File: src/rtl/gb_cpu_fetch_ctrl_if.sv
// Sequencer/decoder-facing bundle of the fetch controller: fetch strobe, opcode bus,
// instruction-side pulses, IE/IF views and the decoder/IRQ outputs.
interface gb_cpu_fetch_ctrl_if #(
    parameter int NUM_IRQ = 5
);
    logic               fetch_en;
    logic [7:0]         mem_rdata;
    logic               cb_exec;
    logic               halt_exec;
    logic               ei_exec;
    logic               di_exec;
    logic               reti_exec;
    logic [NUM_IRQ-1:0] ie;
    logic [NUM_IRQ-1:0] if_flags;
    logic [7:0]         opcode;
    logic               cb_prefix;
    logic               isr_cmd;
    logic [7:0]         isr_vector;
    logic [NUM_IRQ-1:0] if_clr;
    logic               pc_inc;
    logic               ime;
    logic               halted;

    modport master (
        output fetch_en, mem_rdata, cb_exec, halt_exec, ei_exec, di_exec, reti_exec,
               ie, if_flags,
        input  opcode, cb_prefix, isr_cmd, isr_vector, if_clr, pc_inc, ime, halted
    );

    modport slave (
        input  fetch_en, mem_rdata, cb_exec, halt_exec, ei_exec, di_exec, reti_exec,
               ie, if_flags,
        output opcode, cb_prefix, isr_cmd, isr_vector, if_clr, pc_inc, ime, halted
    );
endinterface

File: src/rtl/gb_cpu_fetch_ctrl.sv
// Fetch/IRQ-dispatch controller: IR latch, IME + EI delay, HALT, priority IRQ select; GB_CPU_HALT_BUG_EN adds the DMG HALT bug.
// All outputs registered on the fetch_en edge (pulses last one cycle); no backpressure, sequencer stalls while halted.
module gb_cpu_fetch_ctrl #(
    parameter int         NUM_IRQ      = 5,
    parameter logic [7:0] RESET_OPCODE = 8'h00
) (
    input  logic               clk,
    input  logic               reset,
    gb_cpu_fetch_ctrl_if.slave bus
);
    typedef enum logic {ST_RUN, ST_HALT} state_e;

    state_e             state_q, state_d;
    logic [7:0]         opcode_q, opcode_d;
    logic               cb_q, cb_d;
    logic               isr_q, isr_d;
    logic [7:0]         vec_q, vec_d;
    logic [NUM_IRQ-1:0] if_clr_q, if_clr_d;
    logic               pc_inc_q, pc_inc_d;
    logic               ime_q, ime_d;
    logic               ei_s1_q, ei_s1_d;
    logic               ei_s2_q, ei_s2_d;

    logic [NUM_IRQ-1:0] pending;
    logic [NUM_IRQ-1:0] irq_onehot;
    logic [7:0]         irq_vec;
    logic               ime_eff;
    logic               irq_ok;
    logic               halt_bug;

    assign pending = bus.ie & bus.if_flags;
    assign ime_eff = ime_q | ei_s2_q;
    assign irq_ok  = ime_eff & (|pending) & ~bus.cb_exec;

`ifdef GB_CPU_HALT_BUG_EN
    // HALT with interrupts disabled but already pending: fetch proceeds, PC does not advance
    assign halt_bug = bus.halt_exec & ~ime_eff & (|pending);
`else
    assign halt_bug = 1'b0;
`endif

    // Scan from the top so the lowest pending index (highest priority) wins
    always_comb begin
        irq_onehot = '0;
        irq_vec    = 8'h40;
        for (int i = NUM_IRQ - 1; i >= 0; i--) begin
            if (pending[i]) begin
                irq_onehot    = '0;
                irq_onehot[i] = 1'b1;
                irq_vec       = 8'h40 + 8'(i * 8);
            end
        end
    end

    always_comb begin
        state_d  = state_q;
        opcode_d = opcode_q;
        cb_d     = cb_q;
        isr_d    = isr_q;
        vec_d    = vec_q;
        if_clr_d = '0;
        pc_inc_d = 1'b0;
        ime_d    = ime_q;
        ei_s1_d  = ei_s1_q;
        ei_s2_d  = ei_s2_q;
        case (state_q)
            ST_RUN: begin
                if (bus.fetch_en) begin
                    ei_s2_d = ei_s1_q;
                    ei_s1_d = 1'b0;
                    if (ei_s2_q) begin
                        ime_d = 1'b1;
                    end
                    if (bus.halt_exec && !(|pending)) begin
                        state_d = ST_HALT;
                    end else if (irq_ok) begin
                        // Opcode byte is latched but not consumed; it is refetched after RETI
                        isr_d    = 1'b1;
                        cb_d     = 1'b0;
                        opcode_d = bus.mem_rdata;
                        vec_d    = irq_vec;
                        if_clr_d = irq_onehot;
                        ime_d    = 1'b0;
                        ei_s1_d  = 1'b0;
                        ei_s2_d  = 1'b0;
                    end else begin
                        opcode_d = bus.mem_rdata;
                        cb_d     = bus.cb_exec;
                        isr_d    = 1'b0;
                        pc_inc_d = ~halt_bug;
                    end
                end
            end
            ST_HALT: begin
                if (|pending) begin
                    state_d = ST_RUN;
                end
            end
            default: state_d = ST_RUN;
        endcase
        if (bus.ei_exec) begin
            ei_s1_d = 1'b1;
        end
        if (bus.reti_exec) begin
            ime_d = 1'b1;
        end
        // DI wins over EI and RETI landing on the same edge
        if (bus.di_exec) begin
            ime_d   = 1'b0;
            ei_s1_d = 1'b0;
            ei_s2_d = 1'b0;
        end
    end

    always_ff @(posedge clk) begin
        if (reset) begin
            state_q  <= ST_RUN;
            opcode_q <= RESET_OPCODE;
            cb_q     <= 1'b0;
            isr_q    <= 1'b0;
            vec_q    <= 8'h40;
            if_clr_q <= '0;
            pc_inc_q <= 1'b0;
            ime_q    <= 1'b0;
            ei_s1_q  <= 1'b0;
            ei_s2_q  <= 1'b0;
        end else begin
            state_q  <= state_d;
            opcode_q <= opcode_d;
            cb_q     <= cb_d;
            isr_q    <= isr_d;
            vec_q    <= vec_d;
            if_clr_q <= if_clr_d;
            pc_inc_q <= pc_inc_d;
            ime_q    <= ime_d;
            ei_s1_q  <= ei_s1_d;
            ei_s2_q  <= ei_s2_d;
        end
    end

    assign bus.opcode     = opcode_q;
    assign bus.cb_prefix  = cb_q;
    assign bus.isr_cmd    = isr_q;
    assign bus.isr_vector = vec_q;
    assign bus.if_clr     = if_clr_q;
    assign bus.pc_inc     = pc_inc_q;
    assign bus.ime        = ime_q;
    assign bus.halted     = (state_q == ST_HALT);
endmodule

File: src/flat_wrapper.sv
// flat-port wrapper written by rule: the top's interface ports become plain ports
module gb_cpu_fetch_ctrl_flat 
#(
    parameter int         NUM_IRQ      = 5,
    parameter logic [7:0] RESET_OPCODE = 8'h00
)
  (clk, reset, bus_fetch_en, bus_mem_rdata, bus_cb_exec, bus_halt_exec, bus_ei_exec, bus_di_exec, bus_reti_exec, bus_ie, bus_if_flags, bus_opcode, bus_cb_prefix, bus_isr_cmd, bus_isr_vector, bus_if_clr, bus_pc_inc, bus_ime, bus_halted);
  gb_cpu_fetch_ctrl_if #(.NUM_IRQ(NUM_IRQ)) bus_i ();
  input  logic clk;
  input  logic reset;
  input wire logic [$bits(bus_i.fetch_en)-1:0] bus_fetch_en;
  input wire logic [$bits(bus_i.mem_rdata)-1:0] bus_mem_rdata;
  input wire logic [$bits(bus_i.cb_exec)-1:0] bus_cb_exec;
  input wire logic [$bits(bus_i.halt_exec)-1:0] bus_halt_exec;
  input wire logic [$bits(bus_i.ei_exec)-1:0] bus_ei_exec;
  input wire logic [$bits(bus_i.di_exec)-1:0] bus_di_exec;
  input wire logic [$bits(bus_i.reti_exec)-1:0] bus_reti_exec;
  input wire logic [$bits(bus_i.ie)-1:0] bus_ie;
  input wire logic [$bits(bus_i.if_flags)-1:0] bus_if_flags;
  output wire logic [$bits(bus_i.opcode)-1:0] bus_opcode;
  output wire logic [$bits(bus_i.cb_prefix)-1:0] bus_cb_prefix;
  output wire logic [$bits(bus_i.isr_cmd)-1:0] bus_isr_cmd;
  output wire logic [$bits(bus_i.isr_vector)-1:0] bus_isr_vector;
  output wire logic [$bits(bus_i.if_clr)-1:0] bus_if_clr;
  output wire logic [$bits(bus_i.pc_inc)-1:0] bus_pc_inc;
  output wire logic [$bits(bus_i.ime)-1:0] bus_ime;
  output wire logic [$bits(bus_i.halted)-1:0] bus_halted;
  assign bus_i.fetch_en = bus_fetch_en;
  assign bus_i.mem_rdata = bus_mem_rdata;
  assign bus_i.cb_exec = bus_cb_exec;
  assign bus_i.halt_exec = bus_halt_exec;
  assign bus_i.ei_exec = bus_ei_exec;
  assign bus_i.di_exec = bus_di_exec;
  assign bus_i.reti_exec = bus_reti_exec;
  assign bus_i.ie = bus_ie;
  assign bus_i.if_flags = bus_if_flags;
  assign bus_opcode = bus_i.opcode;
  assign bus_cb_prefix = bus_i.cb_prefix;
  assign bus_isr_cmd = bus_i.isr_cmd;
  assign bus_isr_vector = bus_i.isr_vector;
  assign bus_if_clr = bus_i.if_clr;
  assign bus_pc_inc = bus_i.pc_inc;
  assign bus_ime = bus_i.ime;
  assign bus_halted = bus_i.halted;
  gb_cpu_fetch_ctrl #(.NUM_IRQ(NUM_IRQ), .RESET_OPCODE(RESET_OPCODE)) u_core (.clk(clk), .reset(reset), .bus(bus_i));
endmodule
File: config.mk
export PLATFORM = ihp-sg13g2
export DESIGN_NAME = gb_cpu_fetch_ctrl_flat
export DESIGN_NICKNAME = d
export VERILOG_FILES = /design/src/rtl/gb_cpu_fetch_ctrl_if.sv /design/src/rtl/gb_cpu_fetch_ctrl.sv /design/src/flat_wrapper.sv
export SDC_FILE = /design/constraint.sdc
export NUM_CORES = 1
export LEC_CHECK = 0
export BUFFER_PORTS_ARGS = -buffer_cell sg13g2_buf_1
export CAP_MARGIN = 20
export CORE_MARGIN = 20
export CORE_UTILIZATION = 50
export CTS_CLUSTER_DIAMETER = 40
export CTS_CLUSTER_SIZE = 4
export DETAILED_ROUTE_END_ITERATION = 10
export GPL_ROUTABILITY_DRIVEN = 0
export HOLD_SLACK_MARGIN = 0.12
export PLACE_DENSITY_LB_ADDON = 0.25
export RECOVER_POWER = 100
export SYNTH_ARGS = -nofsm -noshare
export SYNTH_HDL_FRONTEND = slang
export SYNTH_SLANG_ARGS = --single-unit
File: constraint.sdc
create_clock -name clk -period 1.9 [get_ports clk]
set_clock_uncertainty 0.1 [all_clocks]
set_input_delay 0.19 -clock clk [delete_from_list [all_inputs] [get_ports clk]]
set_output_delay 0.19 -clock clk [all_outputs]
set_load 0.005 [all_outputs]
; Yosys cells after proc, flatten, opt, wreduce, memory -nomap -nowiden
; Index checks and enable logic that the tools add are counted.
[word_totals]
elab_cells = 70
out_inout_bits = 26
input_bits = 26
ff_bits = 28
[op_classes]
n_bitwise = 9
n_eq_ne = 2
mux = 28
n_reduce_logical = 17
[ops]
columns = cell, count
row1 = $mux W6, 5
row2 = $mux W1, 18
row3 = $reduce_or A5 Y1, 2
row4 = $reduce_or A9 Y1, 1
row5 = $reduce_or A8 Y1, 1
row6 = $reduce_or A7 Y1, 1
row7 = $reduce_and A2 Y1, 3
row8 = $reduce_or A6 Y1, 1
row9 = $and A5 B5 Y5, 1
row10 = $mux W5, 1
row11 = $not A1 Y1, 5
row12 = $mux W4, 1
row13 = $ne A2 B2 Y1 const B, 2
row14 = $reduce_and A4 Y1, 1
row15 = $reduce_bool A2 Y1, 2
row16 = $reduce_or A4 Y1, 1
row17 = $mux W3, 1
row18 = $reduce_and A3 Y1, 1
row19 = $and A1 B1 Y1, 2
row20 = $mux W2, 1
row21 = $pmux W1 S2, 1
row22 = $reduce_or A2 Y1, 1
row23 = $logic_and A1 B1 Y1, 1
row24 = $logic_not A1 Y1, 1
row25 = $or A1 B1 Y1, 1

; Logic depth before layout (Yosys ltp)
; Gate-level depths: netlist (run 1).
[depth]
depth_word = 9
ltp_mapped = 5
depth_no_buf = 4

; Worst setup path before layout (run 1)
; OpenSTA, ideal clock, no wires.
[synth_timing]
path_kind = input -> register
from = in bus_if_flags[0]
to = reg u_core.cb_q, in the netlist u_core.bus.cb_prefix
stages = 5
t_arrival_ps = 788
setup_ps = 118
required_time_ps = 1682
n_path_buf = 1
slack_ps = 894
path_cell_list = a22oi_1 -> and3_2 -> a21oi_2 -> buf_8 -> mux2_1
[synth_via]
elab_chain_len = 6
elab_cells_between_ends = 9
classes_between = mux: 1 / bitwise: 4 / reduce/logical: 4
[synth_rtl]
columns = element, line
row1 = "start, declared", flat_wrapper.sv:19  ; input wire logic [$bits(bus_i.if_flags)-1:0] bus_if_flags;
row2 = $and A5 B5 Y5 (*), gb_cpu_fetch_ctrl.sv:31  ; assign pending = bus.ie & bus.if_flags;
row3 = $reduce_or A5 Y1 (*), "gb_cpu_fetch_ctrl.sv:33, gb_cpu_fetch_ctrl.sv:74"
row4 = $logic_not A1 Y1, gb_cpu_fetch_ctrl.sv:74  ; if (bus.halt_exec && !(|pending)) begin
row5 = $logic_and A1 B1 Y1, gb_cpu_fetch_ctrl.sv:74
row6 = $not A1 Y1 (no source line), --
row7 = $reduce_and A3 Y1 (no source line), --
row8 = "end signal, assigned", gb_cpu_fetch_ctrl.sv:119  ; cb_q <= 1'b0;
row9 = "end signal, assigned", gb_cpu_fetch_ctrl.sv:130  ; cb_q <= cb_d;
row10 = "end, declared", gb_cpu_fetch_ctrl.sv:15  ; logic cb_q, cb_d;
; Every way passes the cells marked *; elsewhere a longest branch is shown, timed or not.
; A chain may end at the register's enable or synchronous reset.

; Worst setup path after layout (run 1)
[layout_timing]
from = in bus_fetch_en
to = reg u_core.if_clr_q[1], in the netlist u_core.bus.if_clr[1]
[layout_via]
elab_chain_len = 2
[layout_rtl]
columns = element, line
row1 = "start, declared", flat_wrapper.sv:11  ; input wire logic [$bits(bus_i.fetch_en)-1:0] bus_fetch_en;
row2 = $not A1 Y1 (no source line), --
row3 = $reduce_or A6 Y1 (no source line), --
row4 = "end signal, assigned", gb_cpu_fetch_ctrl.sv:133  ; if_clr_q <= if_clr_d;
row5 = "end, declared", gb_cpu_fetch_ctrl.sv:18  ; logic [NUM_IRQ-1:0] if_clr_q, if_clr_d;
; Every way passes these cells.

==> results by group, run 1 <==
Status
  • Status: complete, no violations

Synthesis
  • Area contributors post-synth: dfrbpq_1 55%, nor2b_1 8.9%, mux2_1 8.0%, buf_1 2.9%, nand3_1 2.7%
  • Top cell type's share of synthesized area: 0.554
  • FF+latch count, synth: 23
  • Ys Warns: 1
  • Count of different cell masters after synthesis: 27
  • Top cell type by total area after synthesis: dfrbpq_1
  • Synthesized area per cell: 18.5 µm²
  • Post-synthesis cell area: 0.00203 mm²
  • Seq/Total Area, Yosys: 0.554
  • Post-Syn Instances: 110

Critical path
  • FF-to-FF setup slack: 0.43 ns
  • CP Cell Sequence: dlygate4sd3_1, buf_1, nand2b_1, nor4_1, and4_1, dlygate4sd3_1
  • Worst Path Buf+Inv: 3
  • CP Class: primary input to flip-flop
  • Top Family by Delay on Critical Path: buffers and inverters
  • Worst Setup End Kind: flip-flop
  • Critical path peak fanout: 8
  • CP max-delay cell: dlygate4sd3_1
  • CP dominant cell by count: dlygate4sd3_1
  • Slowest cell delay on critical path: 0.36 ns
  • CP Launch Type: primary input
  • Worst reg-to-reg path cell count: 4
  • CP arrival: 1.66 ns
  • FF-to-FF End: u_core.bus.if_clr[1]
  • Required @ worst endpoint: 1.88 ns
  • R2r startpoint: u_core.bus.halted

Cells and area
  • Synth-to-Final Area Change: 35.2%
  • Final Net Count: 223
  • Commonest cells after routing, fill and taps aside: 50 x buf_1, 24 x tiehi, 23 x dfrbpq_1, 20 x nor2b_1, 13 x dlygate4sd3_1
  • Antenna cell count: 0
  • Share of layout cells above drive strength 1: 0.0255
  • Fillers: 196
  • Utilization after layout: 0.717
  • Commonest non-fill, non-tap cell in the layout: buf_1

Die
  • CORE AREA: 0.00383 mm²
  • Initial core utilization: 0.530
  • Die area: 0.0108 mm²
  • Chip width: 104 µm
  • Tapcells: 0
  • Rows: 16
  • Die height: 104 µm
  • IO Pins: 52

Power and ir drop
  • Net switching fraction of the power: 0.157
  • P_sw: 145 µW
  • Pwr/cell area: 337 mW/mm²
  • Combinational group share of total power: 0.110
  • Max VDD drop: 2.89 mV
  • Leak: 0.0788 µW
  • Clock power share: 0.159
  • Register share of total power: 0.731
  • Int Power: 780 µW

STA
  • Least-Margin Pin Slew: 0.266 ns
  • Setup ws final: 0.220 ns
  • Final Hold Viols: 0
  • Max-slew violations: 0
  • Final setup fails: 0
  • Max Fclk: 595 MHz
  • Tmin final: 1.68 ns
  • Pins over their fanout limit: 0
  • Worst rel slew slack: 0.894
  • RSZ-0062 raised after global routing: no
  • TNS Setup: 0 ns
  • Tcrit/Tclk final: 0.884
  • Hold slack: 0.126 ns

Clock network
  • Postcts setup bufs: 0
  • Clock sinks: 23
  • CTS buffer count: 5
  • CTS tree: done
  • Clock latency on the worst-skew pair: 0.19 ns
  • Post-CTS sizing: 0
  • Clock transition at path regs: 0.06 ns
  • Root buffer cell: buf_2
  • Clock Path Buffers: 2
  • H-tree Lvls: 2

Job
  • Total of max-cap violations: 0

Worst hold path
  • Hold depth: 3
  • Hold Crit Start: bus_halt_exec
  • Hold EP: u_core.bus.halted
  • Hold WC Path Type: primary input to flip-flop

Global routing
  • Total gr overflow: 0
  • Pin count of the biggest net entering global routing: 9
  • First-pass GRT wire length: 6.47 mm
  • Global Route Usage Sum: 0.0575
  • Vias in the first global route: 967
  • Antenna violations before repair: 0

Drt
  • Routed len/inst: 22.3 µm
  • Final wirelength: 4.37 mm
  • First-pass iteration count of the detailed router: 4
  • Vias: 989
  • Post-route antenna net violation count: 0
  • Initial drt markers: 86
  • Drt drc: 0
  • Avg Vias per Cell: 5.05

Place
  • Dpl hpwl: 3.34 mm
  • PortBufs: 46
  • DP Worst Slack: 0.584 ns
flip-flops by register name (all words and copies together) (netlist names):
signal                 cells
u_core.bus.opcode          8
u_core.bus.if_clr          5
u_core.bus.isr_vector      3
u_core.bus.cb_prefix       1
u_core.bus.halted          1
u_core.bus.ime             1
u_core.bus.isr_cmd         1
u_core.bus.pc_inc          1
u_core.ei_s1_q             1
u_core.ei_s2_q             1
synth_stat cells:
library cell	n
or4_1	1
and4_1	1
a21oi_2	1
nand3_1	6
and3_2	1
or2_1	1
nand2b_2	1
a21o_1	3
o21ai_1	2
tielo	1
nor3_1	5
nor2_1	5
nor4_1	4
dfrbpq_1	23
buf_8	1
and2_1	1
nor3_2	1
nand2b_1	1
nand2_1	5
buf_1	8
nor2b_1	20
a221oi_1	1
mux2_1	9
a22oi_1	2
tiehi	1
a21oi_1	4
inv_1	1
layer usage:
metal / part of all wire / routed length, µm / track usage
Metal3: 0.40 / 1760 / 0.0828
Metal2: 0.56 / 2430 / 0.158
Metal4: 0.041 / 181 / 0
Metal5: 0 / 0 / 0
through the flow:
step	cell area (µm²)	power, µW	cells
floorplan	2220	746	136
global placement	2500	771	177
detailed placement	2500	775	177
CTS	2770	929	196
global route	2750	956	196
finish	2750	925	196
how the worst max path moves through the flow:
stage / slack [ns] / cells after the start / endpoint / from
after floorplan: 0.89 / 5 / u_core.bus.cb_prefix / bus_if_flags[0]
after global placement: 0.62 / 6 / u_core.bus.opcode[7] / bus_if_flags[0]
after CTS: 0.39 / 6 / u_core.bus.if_clr[1] / bus_fetch_en
after detailed placement: 0.58 / 6 / u_core.bus.opcode[5] / bus_if_flags[0]
after global routing: 0.18 / 6 / u_core.bus.if_clr[1] / bus_fetch_en
final: 0.22 / 6 / u_core.bus.if_clr[1] / bus_fetch_en
timing repair:
action	in CTS	in global routing
hold buffers	13	0
hold endpoints to repair	8	0
endpoints found under the setup margin	0	0
logic make-up after synthesis:
group	synth area share
AOI/OAI and AO/OA	0.0705
buffers and inverters	0.0429
DFF	0.554
muxes	0.0804
other	0.00714
and+or+nand+nor	0.245
worst min-delay path, cell delays in order:
cell	delay, ns
buf_1	0.08
a21oi_1	0.08
nor3_1	0.04
power by group through the flow:
stage / Clock (µW) / Sequential, µW / Combinational [µW]
2_1_floorplan: 0 / 688 / 57.8
3_3_place_gp: 0 / 688 / 83.5
3_5_place_dp: 0 / 688 / 86.4
4_1_cts: 151 / 676 / 102
5_1_grt: 168 / 675 / 113
6_report: 147 / 676 / 102
layout make-up:
cell class	count	area (µm²)	share of cell area
Sequential cell	23	1130	0.410
Multi-Input combinational cell	75	786	0.286
Timing Repair Buffer	63	575	0.209
Tie cell	28	203	0.0740
Clock buffer	5	45.4	0.0165
Clock inverter	1	5.44	0.00198
Inverter	1	5.44	0.00198
No activity file was read; power rests on OpenSTA's default activity.
==> run 2: changes to the inputs <==
--- a/config.mk
+++ b/config.mk
@@ -5,6 +5,7 @@
 export SDC_FILE = /design/constraint.sdc
 export NUM_CORES = 1
 export LEC_CHECK = 0
+export ABC_AREA = 1
 export BUFFER_PORTS_ARGS = -buffer_cell sg13g2_buf_1
 export CAP_MARGIN = 20
 export CORE_MARGIN = 20
==> run 2 against run 1 <==
  * Clock-buffer cell count stayed put
  * Critical path depth is 2 higher
  * Maximum frequency is 9.9% higher
  * Synthesized cell count is 10% higher
  * Critical path type unchanged
  * Largest power group unchanged
==> results by group, run 2 <==
Cells and area
  • Fillers: 161 (-18%)
  • Antenna cell count: 0 (unchanged)
  • Share of layout cells above drive strength 1: 0.0419 (+0.0164)
  • Final Net Count: 242 (+8.5%)
  • Max FFs per register: 8 (unchanged)
  • Synth-to-Final Area Change: 43.0%
  • Multi-input gate area: 613 µm² (-22%)
  • Utilization after layout: 0.791 (+0.0738)
  • Finished Cell Area: 0.00278 mm² (+1.1%)
  • Commonest cells after routing, fill and taps aside: 50 x buf_1, 24 x tiehi, 23 x dfrbpq_1, 20 x dlygate4sd3_1, 18 x inv_1
  • Commonest non-fill, non-tap cell in the layout: buf_1
  • Sequential Area: 0.00113 mm² (unchanged)

Synthesis
  • Most used DFF post-synth: dfrbpq_1
  • Post-Syn Instances: 121 (+10%)
  • Count leader, synth: dfrbpq_1
  • Area contributors post-synth: dfrbpq_1 58%, a21oi_1 7.5%, nand3_1 5.1%, o21ai_1 5.1%, inv_1 4.8%
  • FF+latch count, synth: 23 (unchanged)
  • Ys Warns: 1 (unchanged)
  • Synthesized area per cell: 16.0 µm² (-13%)
  • Count of different cell masters after synthesis: 18 (-33%)
  • Top cell type's share of synthesized area: 0.580 (+0.0259)
  • Top cell type by total area after synthesis: dfrbpq_1
  • Post-synth top cells: 23 x dfrbpq_1, 17 x inv_1, 16 x a21oi_1, 11 x nand3_1, 11 x o21ai_1
  • Seq/Total Area, Yosys: 0.580 (+0.0259)
  • Post-synthesis cell area: 0.00194 mm² (-4.5%)

Clock network
  • H-tree Lvls: 2 (unchanged)
  • CTS buffer count: 5 (unchanged)
  • Clock latency on the worst-skew pair: 0.20 ns (about the same)
  • CTS tree: done
  • Clock transition at path regs: 0.06 ns (about the same)
  • Postcts setup bufs: 0 (unchanged)
  • Clock Path Buffers: 2 (unchanged)
  • Post-CTS sizing: 0 (unchanged)
  • Clock sinks: 23 (unchanged)
  • Root buffer cell: buf_2

Critical path
  • Required @ worst endpoint: 1.89 ns (about the same)
  • Worst Setup End Kind: flip-flop
  • CP Cell Sequence: dlygate4sd3_1, buf_1, nand2_1, nand2_1, nor2_1, nand2_1, nor3_1, dlygate4sd3_1
  • CP Class: primary input to flip-flop
  • Worst Path Buf+Inv: 3 (unchanged)
  • Levels on crit path: 8 (+2)
  • CP max-delay cell: dlygate4sd3_1
  • Critical path peak fanout: 4 (-4)
  • Worst reg-to-reg path cell count: 5 (+1)
  • CP Launch Type: primary input
  • Top Family by Delay on Critical Path: buffers and inverters
  • Slowest cell delay on critical path: 0.39 ns (+0.03 ns)
  • CP dominant cell by count: nand2_1
  • CP arrival: 1.52 ns (-0.14 ns)

Place
  • PortBufs: 46 (unchanged)
  • Dpl cell area: 0.00242 mm² (-3.4%)
  • DP Worst Slack: 0.642 ns (+0.0575 ns)
  • Dpl hpwl: 3.40 mm (+1.9%)

Power and ir drop
  • Combinational group share of total power: 0.109 (about the same)
  • Int Power: 778 µW (-0.29%)
  • Leak: 0.0617 µW (-22%)
  • P_sw: 154 µW (+5.8%)
  • Net switching fraction of the power: 0.165 (+0.00795)
  • Max VDD drop: 5.22 mV (+81%)
  • Register share of total power: 0.732 (about the same)
  • Pwr/cell area: 335 mW/mm² (-0.40%)
  • Clock power share: 0.160 (about the same)

STA
  • TNS Setup: 0 ns (unchanged)
  • Pins over their fanout limit: 0 (unchanged)
  • Max Fclk: 654 MHz (+9.9%)
  • Worst rel slew slack: 0.911 (+0.0168)
  • Tmin final: 1.53 ns (-0.151 ns)
  • Final Hold Viols: 0 (unchanged)
  • RSZ-0062 raised after global routing: no
  • Setup ws final: 0.370 ns (+0.151 ns)
  • Final setup fails: 0 (unchanged)
  • Hold slack: 0.137 ns (+0.0109 ns)
  • Max-slew violations: 0 (unchanged)
  • Least-Margin Pin Slew: 0.224 ns (-0.0420 ns)
  • Tcrit/Tclk final: 0.805 (-0.0794)

Die
  • Chip width: 102 µm (-1.4%)
  • Die area: 0.0105 mm² (-2.8%)
  • Rows: 15 (-1)
  • Initial core utilization: 0.553 (+0.0227)
  • Die height: 102 µm (-1.4%)
  • IO Pins: 52 (unchanged)
  • Tapcells: 0 (unchanged)
  • CORE AREA: 0.00351 mm² (-8.4%)

Global routing
  • Antenna violations before repair: 0 (unchanged)
  • First-pass GRT wire length: 6.80 mm (+5.1%)
  • Pin count of the biggest net entering global routing: 9 (unchanged)
  • Global Route Usage Sum: 0.0606 (+0.00305)
  • Vias in the first global route: 1,065 (+10%)
  • Total gr overflow: 0 (unchanged)

Drt
  • Vias: 1,016 (+2.7%)
  • Initial drt markers: 48 (-44%)
  • Avg Vias per Cell: 4.73 (-6.3%)
  • Drt drc: 0 (unchanged)
  • Routed len/inst: 19.9 µm (-11%)
  • Post-route antenna net violation count: 0 (unchanged)
  • First-pass iteration count of the detailed router: 4 (unchanged)
  • Final wirelength: 4.28 mm (-2.1%)

Status
  • Status: complete, no violations

Worst hold path
  • Hold depth: 4 (+1)
  • Hold WC Path Type: primary input to flip-flop

Job
  • Total of max-cap violations: 0 (unchanged)
[run 2: cell count changes after synthesis, moves of 5 or more]
| cell | before | now |
|---|---|---|
| inv_1 | 1 | 17 |
| mux2_1 | 9 | 0 |
| o21ai_1 | 2 | 11 |
| nand3_1 | 6 | 11 |
| nand2_2 | 0 | 7 |
| a21oi_1 | 4 | 16 |
| nor2b_1 | 20 | 1 |
[run 2: metal layers]
layer,routed length (µm),global-route usage
Metal2,2430,0.165
Metal3,1750,0.0876
Metal4,91,0
Metal5,0,0
[run 2: cells by family (layout without fill, tap and decap cells)]
family / count (synthesis) / after routing / synth area share
and+or+nand+nor: 43 / 43 / 0.193
AOI/OAI and AO/OA: 28 / 28 / 0.132
buffers and inverters: 25 / 93 / 0.0869
DFF: 23 / 23 / 0.580
other: 2 / 28 / 0.00748
[run 2: stage by stage]
stage                     std cells  total power [µW]
after global placement          189               766
final                           215               931
after global routing            215               967
after floorplan                 147               740
after detailed placement        189               771
after CTS                       214               935
[run 2: final cells by class]
| class | instances | area share |
|---|---|---|
| clock buffer | 5 | 0.0163 |
| timing repair buffer | 70 | 0.248 |
| tie | 28 | 0.0732 |
| multi-input combinational | 71 | 0.221 |
| clock inverter | 1 | 0.00196 |
| sequential | 23 | 0.406 |
| inverter | 17 | 0.0333 |
[run 2: worst register-to-register path, stage delays in order (launching register included)]
cell           delay [ns]
dfrbpq_1             0.20
nor2b_1              0.16
inv_1                0.12
a21oi_1              0.10
nor2_1               0.04
dlygate4sd3_1        0.37
[run 2: power by group through the flow]
stage	Combinational, µW	Clock [µW]	Sequential [µW]
3_5_place_dp	77.9	0	693
3_3_place_gp	74.5	0	692
6_report	101	149	681
4_1_cts	101	153	681
2_1_floorplan	47.3	0	692
5_1_grt	115	171	681
[run 2: what timing repair did]
| item | CTS | global route |
|---|---|---|
| endpoints found under the setup margin | 0 | 0 |
| hold buffers | 19 | 1 |
| endpoints found under the hold margin | 15 | 1 |
[run 2: path summary, 6_finish.rpt]
check | startpoint | end | slack, ns
worst max-delay path | bus_ie[0] | u_core.bus.halted | 0.37
worst max register to register | u_core.bus.halted | u_core.ei_s1_q | 0.70
worst min register to register | u_core.bus.opcode[6] | u_core.bus.opcode[6] | 0.20
worst min-delay path | bus_ie[3] | u_core.bus.if_clr[3] | 0.14
==> run 3: changes to the inputs <==
--- a/config.mk
+++ b/config.mk
@@ -5,11 +5,12 @@
 export SDC_FILE = /design/constraint.sdc
 export NUM_CORES = 1
 export LEC_CHECK = 0
-export ABC_AREA = 1
+export ABC_AREA = 0
 export BUFFER_PORTS_ARGS = -buffer_cell sg13g2_buf_1
 export CAP_MARGIN = 20
+export CORE_ASPECT_RATIO = 0.9
 export CORE_MARGIN = 20
-export CORE_UTILIZATION = 50
+export CORE_UTILIZATION = 44
 export CTS_CLUSTER_DIAMETER = 40
 export CTS_CLUSTER_SIZE = 4
 export DETAILED_ROUTE_END_ITERATION = 10
==> constraint.sdc (replaced) <==
create_clock -name clk -period 1.33 [get_ports clk]
set_clock_uncertainty 0.1 [all_clocks]
set_input_delay 0.133 -clock clk [delete_from_list [all_inputs] [get_ports clk]]
set_output_delay 0.133 -clock clk [all_outputs]
set_load 0.005 [all_outputs]
==> run 3 against run 2 <==
  * Clock-buffer cell count did not move
  * Largest cell class unchanged
  * Critical path type unchanged
  * Register-to-register slack got worse by 0.50 ns
  * Sequential power rose by 43%
  * Critical endpoint is now u_core.bus.opcode[5]
  * Critical path depth fell by 1
  * Largest power group unchanged
==> results by group, run 3 (synthesis results as in run 1) <==
Die
  • Die area: 0.0117 mm² (+11%)
  • Rows: 16 (+1)
  • CORE AREA: 0.00430 mm² (+22%)
  • Chip width: 112 µm (+9.1%)
  • Tapcells: 0 (unchanged)
  • Die height: 104 µm (+2.1%)
  • Initial core utilization: 0.473 (-0.0800)
  • IO Pins: 52 (unchanged)

Place
  • Dpl hpwl: 3.47 mm (+1.9%)
  • PortBufs: 46 (unchanged)

Drt
  • DR top layer: Metal4
  • Initial drt markers: 135 (+180%)
  • Drt drc: 0 (unchanged)
  • First-pass iteration count of the detailed router: 4 (unchanged)
  • Metal2 Wirelength: 2.90 mm (+19%)
  • Avg Vias per Cell: 5.14 (+8.8%)
  • Vias: 1,085 (+6.8%)
  • Routed len/inst: 23.2 µm (+17%)
  • Metal4 wire length: 118 µm (+30%)
  • Post-route antenna net violation count: 0 (unchanged)
  • Routed wl Metal3: 1.88 mm (+7.5%)
  • Final wirelength: 4.90 mm (+15%)

Cells and area
  • Commonest non-fill, non-tap cell in the layout: buf_1
  • Final Net Count: 238 (-1.7%)
  • Share of layout cells above drive strength 1: 0.0474 (+0.00553)
  • Antenna cell count: 0 (unchanged)
  • Commonest cells after routing, fill and taps aside: 51 x buf_1, 25 x dlygate4sd3_1, 24 x tiehi, 23 x dfrbpq_1, 20 x nor2b_1
  • Max FFs per register: 8 (unchanged)
  • Synth-to-Final Area Change: 49.1%
  • Utilization after layout: 0.705 (-0.0855)

STA
  • Worst rel slew slack: 0.905 (-0.00546)
  • Pins over their fanout limit: 0 (unchanged)
  • TNS Setup: 0 ns (unchanged)
  • Tcrit/Tclk final: 0.955
  • Final Hold Viols: 0 (unchanged)
  • Final setup fails: 0 (unchanged)
  • Max-slew violations: 0 (unchanged)
  • Tmin final: 1.27 ns
  • RSZ-0062 raised after global routing: no
  • Max Fclk: 787 MHz
  • Least-Margin Pin Slew: 0.238 ns (+0.0137 ns)
  • Hold slack: 0.118 ns (-0.0187 ns)

Critical path
  • CP Launch Type: primary input
  • CP arrival: 1.24 ns (-0.28 ns)
  • Worst Setup End Kind: flip-flop
  • CP Cell Sequence: dlygate4sd3_1, buf_1, nand2_1, and3_1, a21oi_2, buf_2, mux2_1
  • CP Class: primary input to flip-flop
  • CP max-delay cell: dlygate4sd3_1
  • Required @ worst endpoint: 1.30 ns (-0.59 ns)
  • Critical path peak fanout: 8 (+4)
  • Slowest cell delay on critical path: 0.35 ns (-0.04 ns)

Global routing
  • Total gr overflow: 0 (unchanged)
  • Global Route Usage Sum: 0.0624 (+0.00180)
  • Pin count of the biggest net entering global routing: 9 (unchanged)
  • First-pass GRT wire length: 7.80 mm (+15%)
  • Antenna violations before repair: 0 (unchanged)
  • Vias in the first global route: 1,136 (+6.7%)

Clock network
  • Clock Path Buffers: 2 (unchanged)
  • Clock transition at path regs: 0.04 ns (-0.02 ns)
  • H-tree Lvls: 2 (unchanged)
  • CTS buffer count: 5 (unchanged)
  • Postcts setup bufs: 0 (unchanged)
  • CTS tree: done
  • Clock sinks: 23 (unchanged)
  • Root buffer cell: buf_4
  • Clock latency on the worst-skew pair: 0.19 ns (about the same)

Power and ir drop
  • Leak: 0.0983 µW (+59%)
  • Pwr/cell area: 474 mW/mm² (+41%)
  • Max VDD drop: 3.17 mV (-39%)

Status
  • Status: complete, no violations

Worst hold path
  • Hold WC Path Type: primary input to flip-flop

Job
  • Total of max-cap violations: 0 (unchanged)
run 3: stage by stage:
stage / total power, µW / instance area [µm²] / instances / setup WS (ns)
detailed placement: 1110 / 2520 / 179 / 0.129
floorplan: 1070 / 2220 / 136 / 0.375
global placement: 1100 / 2520 / 179 / 0.171
finish: 1440 / 3030 / 211 / 0.0595
CTS: 1440 / 3020 / 211 / 0.0946
global route: 1490 / 3030 / 211 / 0.00395
run 3: what timing repair did:
action	in CTS	in global routing
endpoints found under the hold margin	20	0
hold buffers	26	0
gates resized for setup	0	2
setup endpoints to repair	0	2
run 3: area by class of cell:
| cell class | count | area, µm² |
|---|---|---|
| fill | 207 | 1270 |
| sequential | 23 | 1130 |
| multi-input combinational | 75 | 815 |
| timing repair buffer | 78 | 802 |
| tie | 28 | 203 |
| clock buffer | 5 | 72.6 |
| clock inverter | 1 | 5.44 |
| inverter | 1 | 5.44 |
run 3: worst paths after layout:
check | start | depth (start not counted) | endpoint | slack, ns
worst max-delay path | bus_ie[4] | 7 | u_core.bus.opcode[5] | 0.06
worst min-delay path | bus_reti_exec | 4 | u_core.bus.ime | 0.12
worst max register to register | u_core.bus.halted | 4 | u_core.bus.isr_vector[3] | 0.20
worst min register to register | u_core.ei_s1_q | 2 | u_core.ei_s1_q | 0.21
run 3: critical path, delay by kind of cell:
family / cells / cell delay [ns]
AOI/OAI and AO/OA: 1 / 0.12
buffers and inverters: 3 / 0.60
muxes: 1 / 0.19
and+or+nand+nor: 2 / 0.21
run 3: report_power, final:
part	switching, µW	internal [µW]
registers	8.00	964
clock network	148	141
logic	73.9	101
run 3: per-layer routing:
metal	track usage	up-vias
Metal3	0.0842	30
Metal2	0.178	486
Metal5	0	-
Metal1	-	569
Metal4	0	0
